`config.mk`:
```
export PLATFORM = asap7
export DESIGN_NAME = multi_toggle_div_flat
export DESIGN_NICKNAME = d
export VERILOG_FILES = /design/src/rtl/multi_toggle_div_if.sv /design/src/rtl/multi_toggle_div.sv /design/src/flat_wrapper.sv
export SDC_FILE = /design/constraint.sdc
export NUM_CORES = 1
export LEC_CHECK = 0
export ABC_AREA = 1
export BUFFER_PORTS_ARGS = -buffer_cell BUFx2_ASAP7_75t_R
export CAP_MARGIN = 20
export CORE_UTILIZATION = 54
export CORNER = TC
export CTS_CLUSTER_SIZE = 12
export DETAILED_ROUTE_END_ITERATION = 10
export PLACE_DENSITY_LB_ADDON = 0.08
export SKIP_CTS_REPAIR_TIMING = 1
export SYNTH_ARGS = -nofsm -noshare
export SYNTH_HDL_FRONTEND = slang
export SYNTH_SLANG_ARGS = --single-unit
export TNS_END_PERCENT = 5
```
`constraint.sdc`:
```
# times in ps, capacitances in fF
create_clock -name clk -period 290 [get_ports clk]
set_clock_uncertainty 5 [all_clocks]
set_input_delay 29 -clock clk [delete_from_list [all_inputs] [get_ports clk]]
set_output_delay 29 -clock clk [all_outputs]
set_load 0.5 [all_outputs]
```
`src/rtl/multi_toggle_div_if.sv`:
```
// rtl/multi_toggle_div_if.sv - control and waveform bundle for the multi-channel toggle divider
interface multi_toggle_div_if #(
  parameter int CH = 4,
  parameter int W  = 3
);
  logic [CH-1:0]   en;
  logic [CH*W-1:0] period;
  logic [CH-1:0]   sync_in;
  logic [CH-1:0]   out;
  logic [CH-1:0]   tick;

  modport master (
    output en, period, sync_in,
    input  out, tick
  );

  modport slave (
    input  en, period, sync_in,
    output out, tick
  );
endinterface

```
`src/rtl/multi_toggle_div.sv`:
```
// rtl/multi_toggle_div.sv - per-channel programmable toggle divider with resync trigger
module multi_toggle_div #(
  parameter int CH         = 4,
  parameter int W          = 3,
  parameter int DEF_PERIOD = 3,
  parameter int TRIG_EDGE  = 0
) (
  input  logic               clk,
  input  logic               rst_n,
  multi_toggle_div_if.slave  bus
);

  logic [CH-1:0] sq;
  logic [CH-1:0] sqq;
  logic [CH-1:0] out_q;
  logic [CH-1:0] tick_q;
  logic [CH-1:0] trig;
  logic [CH-1:0] fire;
  logic [W-1:0]  cnt [CH];
  logic [W-1:0]  lim [CH];

  // trig and term are OR-ed so a coincident pair yields one toggle, never two
  always_comb begin
    trig = (TRIG_EDGE != 0) ? (sq & ~sqq) : sq;
    fire = '0;
    for (int i = 0; i < CH; i++) begin
      fire[i] = trig[i] | (cnt[i] == lim[i]);
    end
  end

  always_ff @(posedge clk or negedge rst_n) begin
    if (!rst_n) begin
      sq     <= '0;
      sqq    <= '0;
      out_q  <= '0;
      tick_q <= '0;
      for (int i = 0; i < CH; i++) begin
        cnt[i] <= '0;
        lim[i] <= W'(DEF_PERIOD);
      end
    end else begin
      sq  <= bus.sync_in;
      sqq <= sq;
      for (int i = 0; i < CH; i++) begin
        // the limit is only reloaded at a wrap or while idle, so a mid-count
        // period change never reshapes the half-period in progress
        if (!bus.en[i]) begin
          cnt[i]    <= '0;
          lim[i]    <= bus.period[i*W +: W];
          tick_q[i] <= 1'b0;
        end else if (fire[i]) begin
          out_q[i]  <= ~out_q[i];
          tick_q[i] <= 1'b1;
          cnt[i]    <= '0;
          lim[i]    <= bus.period[i*W +: W];
        end else begin
          cnt[i]    <= cnt[i] + 1'b1;
          tick_q[i] <= 1'b0;
        end
      end
    end
  end

  assign bus.out  = out_q;
  assign bus.tick = tick_q;

endmodule

```
`src/flat_wrapper.sv`:
```
// flat-port wrapper written by rule: the top's interface ports become plain ports
module multi_toggle_div_flat 
#(
  parameter int CH         = 4,
  parameter int W          = 3,
  parameter int DEF_PERIOD = 3,
  parameter int TRIG_EDGE  = 0
)
  (clk, rst_n, bus_en, bus_period, bus_sync_in, bus_out, bus_tick);
  multi_toggle_div_if #(.CH(CH), .W(W)) bus_i ();
  input  logic clk;
  input  logic rst_n;
  input wire logic [$bits(bus_i.en)-1:0] bus_en;
  input wire logic [$bits(bus_i.period)-1:0] bus_period;
  input wire logic [$bits(bus_i.sync_in)-1:0] bus_sync_in;
  output wire logic [$bits(bus_i.out)-1:0] bus_out;
  output wire logic [$bits(bus_i.tick)-1:0] bus_tick;
  assign bus_i.en = bus_en;
  assign bus_i.period = bus_period;
  assign bus_i.sync_in = bus_sync_in;
  assign bus_out = bus_i.out;
  assign bus_tick = bus_i.tick;
  multi_toggle_div #(.CH(CH), .W(W), .DEF_PERIOD(DEF_PERIOD), .TRIG_EDGE(TRIG_EDGE)) u_core (.clk(clk), .rst_n(rst_n), .bus(bus_i));
endmodule
```
`asap7_excerpts/config.mk`:
```
# Some lines of asap7/config.mk
# The design's config.mk overrides what is set with ?=.
export DONT_USE_CELLS          = *x1p*_ASAP7* *xp*_ASAP7*
export DONT_USE_CELLS          += SDF* ICG*
export IO_PLACER_H             ?= M4
export IO_PLACER_V             ?= M5
export PLACE_DENSITY ?= 0.60
export MIN_ROUTING_LAYER       ?= M2
export MIN_CLK_ROUTING_LAYER   ?= M4
export MAX_ROUTING_LAYER       ?= M7
```
`asap7_excerpts/tech.lef`:
```
# Some lines of asap7/lef/asap7_tech_1x_201209.lef
LAYER M1
  TYPE ROUTING ;
  DIRECTION VERTICAL ;
  PITCH 0.036 ;
  WIDTH 0.018 ;
END M1
LAYER M2
  TYPE ROUTING ;
  DIRECTION HORIZONTAL ;
  WIDTH 0.018 ;
  PITCH 0.045 0.036 ;
END M2
LAYER M3
  TYPE ROUTING ;
  DIRECTION VERTICAL ;
  PITCH 0.036 ;
  WIDTH 0.018 ;
END M3
LAYER M4
  TYPE ROUTING ;
  DIRECTION HORIZONTAL ;
  PITCH 0.048 ;
  WIDTH 0.024 ;
END M4
LAYER M5
  TYPE ROUTING ;
  DIRECTION VERTICAL ;
  PITCH 0.048 ;
  WIDTH 0.024 ;
END M5
LAYER M6
  TYPE ROUTING ;
  DIRECTION HORIZONTAL ;
  PITCH 0.064 ;
  WIDTH 0.032 ;
END M6
LAYER M7
  TYPE ROUTING ;
  DIRECTION VERTICAL ;
  PITCH 0.064 ;
  WIDTH 0.032 ;
  TYPE ROUTING ;
  DIRECTION VERTICAL ;
END M7
# Some lines of asap7/lef/asap7sc7p5t_28_R_1x_220121a.lef
SITE asap7sc7p5t
  CLASS CORE ;
  SIZE 0.054 BY 0.270 ;
END asap7sc7p5t
```
`asap7_excerpts/setRC.tcl`:
```
# Some lines of asap7/setRC.tcl
# kohm/um and fF/um, for estimates until the routed wires are extracted.
set_layer_rc -layer M2 -resistance 4.62311E-02 -capacitance 1.84542E-01
set_layer_rc -layer M3 -resistance 3.63251E-02 -capacitance 1.53955E-01
set_layer_rc -layer M4 -resistance 2.03083E-02 -capacitance 1.89434E-01
set_layer_rc -layer M5 -resistance 1.93005E-02 -capacitance 1.71593E-01
set_layer_rc -layer M6 -resistance 1.18619E-02 -capacitance 1.76146E-01
set_layer_rc -layer M7 -resistance 1.25311E-02 -capacitance 1.47030E-01
set_wire_rc -signal -resistance 3.23151E-02 -capacitance 1.73323E-01
set_wire_rc -clock -resistance 5.13971E-02 -capacitance 1.44549E-01
```
`asap7_excerpts/cells.lib`:
```
/* An excerpt, not the whole library; the values are those that the flow read. It holds, for a
   selection of cell families, the type with the most total area after synthesis (run 1). Some cells
   of the worst setup path after synthesis (run 1) are included. Delay tables are given for some
   arcs of that path, cut to the rows and columns near its slews and loads. Where several tables fit
   an arc's edges, the slowest sets its delay; tables that set no delay on this path are left out.
   Units and nominal conditions, the same in each file, are given once. Everything else is left out.
   */
/* asap7/lib/NLDM/asap7sc7p5t_AO_RVT_TT_nldm_211120.lib.gz */
library (asap7sc7p5t_AO_RVT_TT_nldm_211120) {
  delay_model : table_lookup;
  capacitive_load_unit (1,ff);
  leakage_power_unit : "1pW";
  time_unit : "1ps";
  voltage_unit : "1V";
  nom_temperature : 25;
  nom_voltage : 0.7;
  operating_conditions (PVT_0P7V_25C) {
    process : 1;
    temperature : 25;
    voltage : 0.7;
  }
  lu_table_template (delay_template_7x7_x1) {
    variable_1 : input_net_transition;
    variable_2 : total_output_net_capacitance;
  }
  cell (AOI21x1_ASAP7_75t_R) {
    area : 0.11664;
    pin (Y) {
      direction : output;
      function : "(!A1 * !B) + (!A2 * !B)";
      timing () {
        related_pin : "A2";
        timing_sense : negative_unate;
        timing_type : combinational;
        cell_rise (delay_template_7x7_x1) {
          index_1 ("10, 20");
          index_2 ("5.76, 11.52, 23.04");
          values ( \
            "31.2791, 53.5571, 98.0454", \
            "33.9947, 56.2696, 100.784" \
          );
        }
      }
    }
    pin (A1) {
      direction : input;
      capacitance : 1.11252;
      rise_capacitance : 1.09883;
      fall_capacitance : 1.11252;
    }
    pin (A2) {
      direction : input;
      capacitance : 0.963289;
      rise_capacitance : 0.963289;
      fall_capacitance : 0.962465;
    }
    pin (B) {
      direction : input;
      capacitance : 1.13437;
      rise_capacitance : 1.13437;
      fall_capacitance : 1.1324;
    }
  }
}
/* asap7/lib/NLDM/asap7sc7p5t_OA_RVT_TT_nldm_211120.lib.gz */
library (asap7sc7p5t_OA_RVT_TT_nldm_211120) {
  cell (OAI21x1_ASAP7_75t_R) {
    area : 0.11664;
    leakage_power () {
      value : 140.085;
    }
    pin (Y) {
      direction : output;
      function : "(!A1 * !A2) + (!B)";
    }
    pin (A1) {
      direction : input;
      capacitance : 1.1124;
      rise_capacitance : 1.1124;
      fall_capacitance : 1.09705;
    }
    pin (A2) {
      direction : input;
      capacitance : 0.952497;
      rise_capacitance : 0.952497;
      fall_capacitance : 0.952422;
    }
    pin (B) {
      direction : input;
      capacitance : 1.25069;
      rise_capacitance : 1.24855;
      fall_capacitance : 1.25069;
    }
  }
}
/* asap7/lib/NLDM/asap7sc7p5t_SEQ_RVT_TT_nldm_220123.lib */
library (asap7sc7p5t_SEQ_RVT_TT_nldm_220123) {
  lu_table_template (delay_template_7x7) {
    variable_1 : input_net_transition;
    variable_2 : total_output_net_capacitance;
  }
  cell (DFFASRHQNx1_ASAP7_75t_R) {
    area : 0.37908;
    leakage_power () {
      value : 288.555;
    }
    pin (QN) {
      direction : output;
      function : "IQN";
      timing () {
        related_pin : "CLK";
        timing_sense : non_unate;
        timing_type : rising_edge;
        cell_fall (delay_template_7x7) {
          index_1 ("5, 10");
          index_2 ("1.44, 2.88, 5.76, 11.52");
          values ( \
            "58.133, 67.2161, 80.6453, 102.26", \
            "59.8579, 68.9454, 82.3745, 103.994" \
          );
        }
      }
    }
    pin (CLK) {
      direction : input;
      capacitance : 0.462899;
      rise_capacitance : 0.462899;
      fall_capacitance : 0.461096;
    }
    pin (D) {
      direction : input;
      capacitance : 0.561679;
      rise_capacitance : 0.561679;
      fall_capacitance : 0.558755;
    }
    pin (RESETN) {
      direction : input;
      capacitance : 0.73979;
      rise_capacitance : 0.73979;
      fall_capacitance : 0.737324;
    }
    pin (SETN) {
      direction : input;
      capacitance : 1.07945;
      rise_capacitance : 1.07724;
      fall_capacitance : 1.07945;
    }
    ff (IQN,IQNN) {
      clear : "!SETN";
      clocked_on : "CLK";
      next_state : "!D";
      preset : "!RESETN";
    }
  }
}
/* asap7/lib/NLDM/asap7sc7p5t_SIMPLE_RVT_TT_nldm_211120.lib.gz */
library (asap7sc7p5t_SIMPLE_RVT_TT_nldm_211120) {
  lu_table_template (delay_template_7x7_x1) {
    variable_1 : input_net_transition;
    variable_2 : total_output_net_capacitance;
  }
  cell (NAND3x1_ASAP7_75t_R) {
    area : 0.16038;
    leakage_power () {
      value : 116.986;
    }
    pin (Y) {
      direction : output;
      function : "(!A) + (!B) + (!C)";
    }
    pin (A) {
      direction : input;
      capacitance : 1.29358;
      rise_capacitance : 1.29249;
      fall_capacitance : 1.29358;
    }
    pin (B) {
      direction : input;
      capacitance : 1.26033;
      rise_capacitance : 1.26033;
      fall_capacitance : 1.20717;
    }
    pin (C) {
      direction : input;
      capacitance : 1.208;
      rise_capacitance : 1.208;
      fall_capacitance : 1.14982;
    }
  }
  cell (NOR2x1_ASAP7_75t_R) {
    area : 0.08748;
    pin (Y) {
      direction : output;
      function : "(!A * !B)";
      timing () {
        related_pin : "A";
        timing_sense : negative_unate;
        timing_type : combinational;
        cell_fall (delay_template_7x7_x1) {
          index_1 ("5, 10, 20, 40");
          index_2 ("0.72, 1.44, 2.88");
          values ( \
            "8.83461, 11.2902, 16.0554", \
            "10.4794, 12.9493, 17.715", \
            "13.661, 16.4268, 21.2972", \
            "18.1092, 21.9899, 28.065" \
          );
        }
      }
    }
    pin (A) {
      direction : input;
      capacitance : 1.00136;
      rise_capacitance : 0.963743;
      fall_capacitance : 1.00136;
    }
    pin (B) {
      direction : input;
      capacitance : 1.01718;
      rise_capacitance : 1.01718;
      fall_capacitance : 1.01471;
    }
  }
  cell (XNOR2x2_ASAP7_75t_R) {
    area : 0.16038;
    leakage_power () {
      value : 236.537;
    }
    pin (Y) {
      direction : output;
      function : "(A * B) + (!A * !B)";
    }
    pin (A) {
      direction : input;
      capacitance : 0.972655;
      rise_capacitance : 0.968393;
      fall_capacitance : 0.972655;
    }
    pin (B) {
      direction : input;
      capacitance : 0.940348;
      rise_capacitance : 0.940348;
      fall_capacitance : 0.83577;
    }
  }
  cell (XOR2x2_ASAP7_75t_R) {
    area : 0.16038;
    pin (Y) {
      direction : output;
      function : "(A * !B) + (!A * B)";
      timing () {
        related_pin : "A";
        timing_sense : negative_unate;
        timing_type : combinational;
        when : "B";
        cell_rise (delay_template_7x7_x1) {
          index_1 ("40, 80");
          index_2 ("1.44, 2.88, 5.76");
          values ( \
            "42.2355, 46.0374, 52.5525", \
            "49.7168, 53.4988, 60.0022" \
          );
        }
      }
    }
    pin (A) {
      direction : input;
      capacitance : 0.920837;
      rise_capacitance : 0.839147;
      fall_capacitance : 0.920837;
    }
    pin (B) {
      direction : input;
      capacitance : 0.972031;
      rise_capacitance : 0.972031;
      fall_capacitance : 0.964337;
    }
  }
}
```
# Cells and area after synthesis (run 1), for the excerpt's cell types
# synth_cells_by_type
cell_type	n	total_area_um2
DFFASRHQNx1	36	13.647
NAND3x1	16	2.566
OAI21x1	20	2.333
XNOR2x2	13	2.085
XOR2x2	12	1.925
NOR2x1	20	1.750
AOI21x1	4	0.467
other types (5)	62	4.053
all cells	183	28.825

# Cell delays on the worst setup path before layout (run 1)
# No wires, ideal clock.
# synth_path_start
kind	reg2reg
launch_clk_at_ps	0.0
# synth_path_arcs
cell_type	pins	edge_in_out	in_slew_ps	load_fF	cell_delay_ps
DFFASRHQNx1	CLK -> QN	rise -> fall	0.0	4.28	72.0
XOR2x2	A -> Y	fall -> rise	47.1	0.96	42.3
NOR2x1	A -> Y	rise -> fall	11.4	0.96	11.8
AOI21x1	A2 -> Y	fall -> rise	12.6	7.43	38.4
NAND2x1	B -> Y	rise -> fall	69.9	2.03	23.5
NOR2x1	B -> Y	fall -> rise	28.7	0.56	12.9
# synth_path_end
arrival_ps	200.9
required_time_ps	261.1
setup_slack_ps	60.1

==> results of run 1 <==
## worst reg2reg max path, delay by kind of cell (launching register included)
kind	cells	stage delay, ps
simple gates	3	51
xor+xnor	1	45
compound gates	1	42
flops	1	84
## through the flow
stage | instances | power, mW | utilization [%] | instance area [um^2] | hold slack [ps]
after floorplan | 218 | 0.211 | - | 30.4 | -2.67
after global placement | 296 | 0.231 | 66.5 | 33.8 | 29.5
after detailed placement | 296 | 0.232 | 66.5 | 33.8 | 29.5
after CTS | 303 | 0.316 | 67.9 | 34.5 | -32.6
after global routing | 344 | 0.335 | 73.8 | 37.5 | 8.81
final | 344 | 0.323 | 73.8 | 37.5 | 6.56
## sequential cells by signal, indices dropped and copies added, names as in the netlist
register,cells
u_core.lim,12
u_core.bus.tick,4
u_core.sq,4
u_core.cnt,12
u_core.bus.out,4
## area by class of cell
type | count | area [um^2] | area share [%]
inverter | 29 | 1.27 | 3.38
sequential | 36 | 13.6 | 36.4
clock buffer | 7 | 0.714 | 1.91
tie | 36 | 1.57 | 4.20
timing repair buffer | 71 | 5.19 | 13.8
tap | 52 | 1.52 | 4.05
multi-input combinational | 113 | 13.6 | 36.2
## synthesized netlist by cell type
library cell and n:
OAI21x1 20, XOR2x2 12, BUFx2 4, INVx1 29
TIEHIx1 1, AND3x1 4, NAND2x1 24, NOR2x1 20
NAND3x1 16, DFFASRHQNx1 36, XNOR2x2 13, AOI21x1 4
## worst min path at each step
| stage | cells past startpoint | slack, ps | to | startpoint |
|---|---|---|---|---|
| after floorplan | 0 | -3 | u_core.lim[0]$_DFFE_PN1P_ | rst_n |
| after global placement | 1 | 29 | u_core.sq[2]$_DFF_PN0_ | bus_sync_in[2] |
| after detailed placement | 1 | 29 | u_core.sq[3]$_DFF_PN0_ | bus_sync_in[3] |
| after CTS | 1 | -33 | u_core.sq[2]$_DFF_PN0_ | bus_sync_in[2] |
| after global routing | 2 | 9 | u_core.bus.tick[2]$_DFF_PN0_ | rst_n |
| final | 2 | 7 | u_core.bus.tick[0]$_DFF_PN0_ | rst_n |
## metal layers
layer	vias to the layer above	global-route usage [%]
M1	739	-
M2	1001	13.6
M3	72	11.3
M4	18	2.95
M5	0	2.25
M6	0	0
M7	-	0
## power groups by stage
stage	logic [mW]	registers (mW)	clock network (mW)
CTS	0.0911	0.137	0.0869
floorplan	0.0715	0.140	0
finish	0.0999	0.137	0.0860
global route	0.105	0.138	0.0911
global placement	0.0905	0.141	0
detailed placement	0.0906	0.141	0
## placed cells by master (no fill, tap or decap), types with 4 or more instances in the layout
cell	count
DFFASRHQNx1	36
NOR2x1	20
XNOR2x2	13
BUFx2	75
NAND2x1	24
NAND3x1	16
INVx1	29
AND3x1	4
OAI21x1	20
XOR2x2	12
TIEHIx1	36
AOI21x1	4
## cells by family after synthesis
kind of cell,count (synthesis),share of synthesized area (%)
AO/OA/AOI/OAI,24,9.71
XOR/XNOR,25,13.9
buffers and inverters,33,5.41
flip-flops,36,47.3
other,1,0.152
AND/OR/NAND/NOR,64,23.5
==> results.toml, run 1 <==
[synthesis]
synthesis.area_um2 = 28.8
yosysSeqAreaShare_pct = 47.3
synth_top_cells_by_area = "DFFASRHQNx1 (47%), NAND3x1 (8.9%), OAI21x1 (8.1%), NAND2x1 (7.3%), XNOR2x2 (7.2%)"
ys_seq_elements = 36
ys_types = 12
yosys.area.top_type_share_pct = 47.3
synth_cells = 183
yosys.area.top_type = "DFFASRHQNx1"
avgSynthCellArea_um2 = 0.158
ys_warn_count = 1

[clock_tree]
clock-root-buffer = "BUFx2"
cts_max_level = 2
cts.sinks = 36
numCtsBuffers = 5
clockBufferDepth = 2
cts_tree = "built"
worstSkewPairLatency_ps = 51
path_clk_slew_ps = 32

[critical_path]
cp_common_cell = "NOR2x1"
crit_end = "u_core.cnt[10]$_DFF_PN0_"
crit_path_max_fanout = 7
cp_top_family = "flip-flops"
r2r_cells = 5
worst-path-stages = 5
crit_chain = "XOR2x2 > NOR2x1 > AOI21x1 > NAND2x1 > NOR2x1"
regToRegSetupSlack_ps = 45
required_ps = 317
critPathBufInv = 0
cp-startpoint = "u_core.cnt[9]$_DFF_PN0_"
critical_path_class = "reg -> reg"
crit_path_top_delay_cell = "DFFASRHQNx1"
cp-start-kind = "flip-flop"
r2r_end = "u_core.cnt[10]$_DFF_PN0_"
slowest_delay_ps = 84
cp.arrival_ps = 273
rr_startpoint = "u_core.cnt[9]$_DFF_PN0_"
cp-end-kind = "flip-flop"

[placement]
dpl.hpwl_um = 298
pre_cts_ws_ps = 44.5
io_buffers = 29
gp_congestion = 0.531

[finish]
diodes = 0
drive_above_1_share_pct = 35.3
fillCellCount = 273
finalNetCount = 314
area_growth_pct = 30.0

[timing]
max-slew-margin-rel_pct = 57.5
period_needed_ps = 245
setup_tns_ps = 0
fmax_ghz = 4.07
rsz0062_at_grt = "no"
hold_violations = 0
setup_ws_ps = 44.6
worst_slew_pin_slew_ps = 136
drv_slew = 0
min_period_over_period_pct = 84.6
setup_viol = 0

[global_routing]
grt_overflow = 0
groute.usage.overall_pct = 6.10
grt_pass1_wl_um = 691
grt_pass1_vias = 1660
grt_max_degree = 30

[route]
dr.first_iter.drc_count = 25
route.detailed.drc = 0
vias = 1830
wl_per_cell_um = 1.24
drt-total-wl_um = 427
dr.pass1.iters = 2
routed_via_density = 5.32
drt-m2-wl_um = 163
drtAntennaViolNets = 0
wl_m3_um = 215
maxUsedRoutingLayer = "M5"
m4_length_um = 27

[floorplanning]
boundaryPins = 30
fp.dieH_um = 9.31
num_rows = 26
coreArea_um2 = 50.8
die_w_um = 9.31
die_area_um2 = 86.6
start_util_pct = 56.7

[pwr]
combPwrFrac_pct = 30.9
clkPwrFrac_pct = 26.6
peakVddDrop_v = 0.00244
seq_power_share_pct = 42.5
power_leakage_nw = 21.6
p_per_area_mw_per_mm2 = 8620
netSwitchingFraction_pct = 34.4
intPower_uw = 212
switchingPower_uw = 111

[run]
max_cap_violations = 0

[run_status]
status = "completed"

[hold_path]
hp-class = "in -> async"
Power figures use the tool's default switching activity.
==> run 2: changes to the inputs <==
Clock period 290 ps to 250 ps, I/O delays scaled along.
==> run 2 against run 1 <==
Effect of this change:
- the flow now finishes with violations (hold timing)
- clock-buffer cell count unchanged
- die area unchanged
- power up 15%
- largest cell class unchanged
- clock power up 8.4%
- critical endpoint is now u_core.cnt[2]$_DFF_PN0_
- sequential share of layout area down 0.60 points
- routed wire length up 0.70%
- first-iteration DRC count up 68%
==> results.toml, run 2 (synthesis gave the netlist of run 1 again) <==
[run_status]
status = "finished, violations left"
violations = "hold timing"

[placement]
gp_congestion = 0.541
dpl.hpwl_um = 304
placed_cell_area_um2 = 34.5
io_buffers = 29

[timing]
min_period_over_period_pct = 94.8
max-slew-margin-rel_pct = 58.0
fmax_ghz = 4.22
hold_slack_ps = -0.810
rsz0062_at_grt = "no"
setup_tns_ps = 0
worst_slew_pin_slew_ps = 135
period_needed_ps = 237
drv_slew = 0
hold_violations = 2
setup_viol = 0

[clock_tree]
path_clk_slew_ps = 32
worstSkewPairLatency_ps = 51
clock-root-buffer = "BUFx2"
cts_max_level = 2
numCtsBuffers = 5
cts_tree = "built"
clockBufferDepth = 2
cts.sinks = 36

[floorplanning]
coreArea_um2 = 50.8
start_util_pct = 56.7
die_w_um = 9.31
fp.dieH_um = 9.31
num_rows = 26
boundaryPins = 30
die_area_um2 = 86.6

[finish]
fillCellCount = 263
diodes = 0
final_common_cell = "BUFx2"
utilization_pct = 75.0
area_growth_pct = 32.2
final_area_um2 = 38.1
top_regs = "u_core.cnt (12), u_core.lim (12)"
final_cell_mix = "BUFx2 (76), DFFASRHQNx1 (36), TIEHIx1 (36)"
multi_input_area_um2 = 13.6
regArea_um2 = 13.6
finalNetCount = 322
drive_above_1_share_pct = 37.0

[route]
dr.first_iter.drc_count = 42
drt-m2-wl_um = 154
drt-total-wl_um = 430
wl_per_cell_um = 1.22
routed_via_density = 5.31
vias = 1868
dr.pass1.iters = 4
drtAntennaViolNets = 0
m4_length_um = 37
wl_m3_um = 220
route.detailed.drc = 0

[hold_path]
hp-class = "in -> async"

[critical_path]
crit_path_max_fanout = 7
r2r_cells = 5
slowest_delay_ps = 76
cp_common_cell = "NOR2x1"
cp.arrival_ps = 269
critical_path_class = "reg -> reg"
rr_startpoint = "u_core.cnt[1]$_DFF_PN0_"
cp-startpoint = "u_core.cnt[1]$_DFF_PN0_"
cp-end-kind = "flip-flop"
crit_path_top_delay_cell = "DFFASRHQNx1"
r2r_end = "u_core.cnt[2]$_DFF_PN0_"
crit_chain = "XOR2x2 > NOR2x1 > AOI21x1 > NAND2x1 > NOR2x1"
required_ps = 282
cp-start-kind = "flip-flop"
regToRegSetupSlack_ps = 13

[pwr]
p_per_area_mw_per_mm2 = 9780
peakVddDrop_v = 0.00235
power_leakage_nw = 22.8

[run]
max_cap_violations = 0

[global_routing]
grt_max_degree = 29
grt_pass1_wl_um = 685
grt_overflow = 0
groute.usage.overall_pct = 6.11
grt_pass1_vias = 1622
[run 2: changes by cell type in the layout (fill, tap and decap cells not counted)]
cell | previous run | this run
BUFx8 | 2 | 0
BUFx3 | 1 | 9
BUFx10 | 0 | 1
BUFx2 | 75 | 76
[run 2: worst max-delay path: cells and delay by family (launching register included)]
family           cells  cell delay (ps)
XOR/XNOR             1               45
AND/OR/NAND/NOR      3               54
AO/OA/AOI/OAI        1               42
flip-flops           1               76
[run 2: metrics by stage]
step	total power, mW	std cells	hold WS, ps	setup slack, ps
floorplan	0.245	218	-6.67	20.1
global placement	0.272	304	25.4	15.4
detailed placement	0.273	304	25.5	11.8
CTS	0.364	311	-37.5	13.0
global route	0.386	352	1.32	6.83
finish	0.373	352	-0.810	13.0
[run 2: worst max path at each step]
| stage | end | slack [ps] |
|---|---|---|
| finish | u_core.cnt[2]$_DFF_PN0_ | 13 |
| global route | u_core.cnt[2]$_DFF_PN0_ | 7 |
| CTS | u_core.cnt[2]$_DFF_PN0_ | 13 |
| detailed placement | u_core.cnt[2]$_DFF_PN0_ | 12 |
| global placement | u_core.cnt[2]$_DFF_PN0_ | 15 |
| floorplan | u_core.cnt[4]$_DFF_PN0_ | 20 |
[run 2: layer usage]
layer  up-vias  track usage [%]  part of all wire (%)
M1         755                -                     -
M2        1001             13.3                    36
M3          90             11.3                    51
M4          22             3.05                   8.6
M5           0             2.45                   4.0
M6           0                0                     0
M7           -                0                     0
[run 2: layout make-up]
class / instances / share of cell area, %
clock buffers: 7 / 1.68
well taps: 52 / 3.98
inverters: 29 / 3.33
tie cells: 36 / 4.13
multi-input cells: 113 / 35.6
flip-flops and latches: 36 / 35.8
repair buffers: 79 / 15.5
[run 2: where the power goes]
part | internal [mW] | switching [mW] | total [mW] | leakage [nW]
logic | 0.0575 | 0.0650 | 0.123 | 16.1
clock network | 0.0410 | 0.0521 | 0.0932 | 0.716
registers | 0.144 | 0.0127 | 0.157 | 5.96
total | 0.243 | 0.130 | 0.373 | 22.8
==> run 3: changes to the inputs <==
Settings changed: CTS_BUF_LIST from default to BUFx4_ASAP7_75t_R.
==> run 3 against run 2 <==
Effect of this change:
- the flow still finishes with violations (hold timing)
- global-route usage hardly changed
- combinational power hardly changed
- hold slack about the same
- setup slack gained 2.0 ps
- register-to-register slack improved by 2 ps
- clock power up 3.0%
- final area is essentially flat
- non-clock buffer count did not move
- fmax rose by 0.85%
- first-iteration DRC count increased by 12%
- sequential power about the same
- largest power group unchanged
==> results.toml, run 3 (synthesis gave the netlist of run 1 again) <==
[run_status]
status = "finished, violations left"
violations = "hold timing"

[route]
routed_via_density = 5.25
wl_per_cell_um = 1.22
dr.pass1.iters = 3
dr.first_iter.drc_count = 47
vias = 1847
drtAntennaViolNets = 0
drt-total-wl_um = 431
route.detailed.drc = 0

[clock_tree]
worstSkewPairLatency_ps = 54
cts_max_level = 2
clock-root-buffer = "BUFx4"
clockBufferDepth = 2
numCtsBuffers = 5
cts.sinks = 36
cts_tree = "built"
path_clk_slew_ps = 21

[global_routing]
grt_pass1_wl_um = 683
grt_max_degree = 29
grt_pass1_vias = 1626
groute.usage.overall_pct = 6.10
use_m3_pct = 11.4
gr-usage-m2_pct = 13.3
grt_overflow = 0
m4_usage_pct = 3.05
grt-busiest-layer = "M2"

[finish]
final_cell_mix = "BUFx2 (70), DFFASRHQNx1 (36), TIEHIx1 (36)"
top_regs = "u_core.cnt (12), u_core.lim (12)"
drive_above_1_share_pct = 37.0
area_growth_pct = 32.3
finalNetCount = 322
fillCellCount = 258
final_common_cell = "BUFx2"
multi_input_area_um2 = 13.6
diodes = 0
regArea_um2 = 13.6

[timing]
period_needed_ps = 235
rsz0062_at_grt = "no"
drv_slew = 0
max-slew-margin-rel_pct = 58.8
hold_slack_ps = -0.817
hold_violations = 1
setup_viol = 0
setup_tns_ps = 0
min_period_over_period_pct = 94.0
fmax_ghz = 4.26
worst_slew_pin_slew_ps = 132

[placement]
gp_congestion = 0.541
io_buffers = 29
dpl.hpwl_um = 304

[pwr]
switchingPower_uw = 129
clkPwrFrac_pct = 25.5
power_leakage_nw = 22.8
netSwitchingFraction_pct = 34.4
peakVddDrop_v = 0.00275
intPower_uw = 247
p_per_area_mw_per_mm2 = 9870
combPwrFrac_pct = 32.6
seq_power_share_pct = 41.9

[critical_path]
cp-end-kind = "flip-flop"
critical_path_class = "reg -> reg"
r2r_cells = 5
crit_chain = "XOR2x2 > NOR2x1 > AOI21x1 > NAND2x1 > NOR2x1"
cp.arrival_ps = 269
slowest_delay_ps = 73
crit_path_top_delay_cell = "DFFASRHQNx1"
required_ps = 284
crit_path_max_fanout = 7
cp_common_cell = "NOR2x1"
cp-start-kind = "flip-flop"

[floorplanning]
coreArea_um2 = 50.8
num_rows = 26
boundaryPins = 30
start_util_pct = 56.7
fp.dieH_um = 9.31
die_w_um = 9.31
die_area_um2 = 86.6

[hold_path]
hp-class = "in -> async"

[run]
max_cap_violations = 0
## run 3: worst paths after layout
| path | startpoint | end | slack (ps) |
|---|---|---|---|
| setup reg to reg | u_core.cnt[1]$_DFF_PN0_ | u_core.cnt[2]$_DFF_PN0_ | 15 |
| min in group clk | bus_period[6] | u_core.lim[3]$_DFFE_PN1P_ | 14 |
| setup / recovery | u_core.cnt[1]$_DFF_PN0_ | u_core.cnt[2]$_DFF_PN0_ | 15 |
| hold / removal | rst_n | u_core.sq[2]$_DFF_PN0_ | -0.8 |
| hold reg to reg | u_core.bus.out[1]$_DFFE_PN0P_ | u_core.bus.out[1]$_DFFE_PN0P_ | 71 |
| max in group asynchronous | rst_n | u_core.cnt[2]$_DFF_PN0_ | 160 |
## run 3: cell type report
cell class,instances,share of cell area (%)
multi-input combinational,113,35.6
tie,36,4.13
clock inverter,1,0.153
tap,52,3.98
clock buffer,6,1.61
timing repair buffer,79,15.4
sequential,36,35.8
inverter,29,3.33
## run 3: critical path: cells and delay by family, from the launching register on
kind / cells / cell delay, ps
simple gates: 3 / 53
compound gates: 1 / 42
flops: 1 / 73
xor+xnor: 1 / 45
## run 3: metal layers
| layer | share of wire (%) | routed length, um | vias up |
|---|---|---|---|
| M4 | 9.0 | 39 | 21 |
| M2 | 35 | 151 | 985 |
| M6 | 0 | 0 | 0 |
| M1 | - | - | 755 |
| M5 | 3.9 | 17 | 0 |
| M3 | 52 | 222 | 86 |
| M7 | 0 | 0 | - |
## run 3: through the flow
stage          setup WS (ps)  total power [mW]  cells  area, um^2  utilization (%)
2_1_floorplan           20.1             0.245    218        30.4                -
3_3_place_gp            15.4             0.272    304        34.5             67.9
3_5_place_dp            11.8             0.273    304        34.5             67.9
4_1_cts                 14.8             0.368    311        35.2             69.2
5_1_grt                 9.04             0.390    352        38.1             75.1
6_report                15.0             0.376    352        38.1             75.1
## run 3: power groups by stage
stage	clock (mW)	combinational [mW]	sequential, mW
finish	0.0960	0.123	0.158
CTS	0.0981	0.112	0.158
floorplan	0	0.0829	0.162
global route	0.103	0.129	0.159
detailed placement	0	0.111	0.161
global placement	0	0.111	0.161
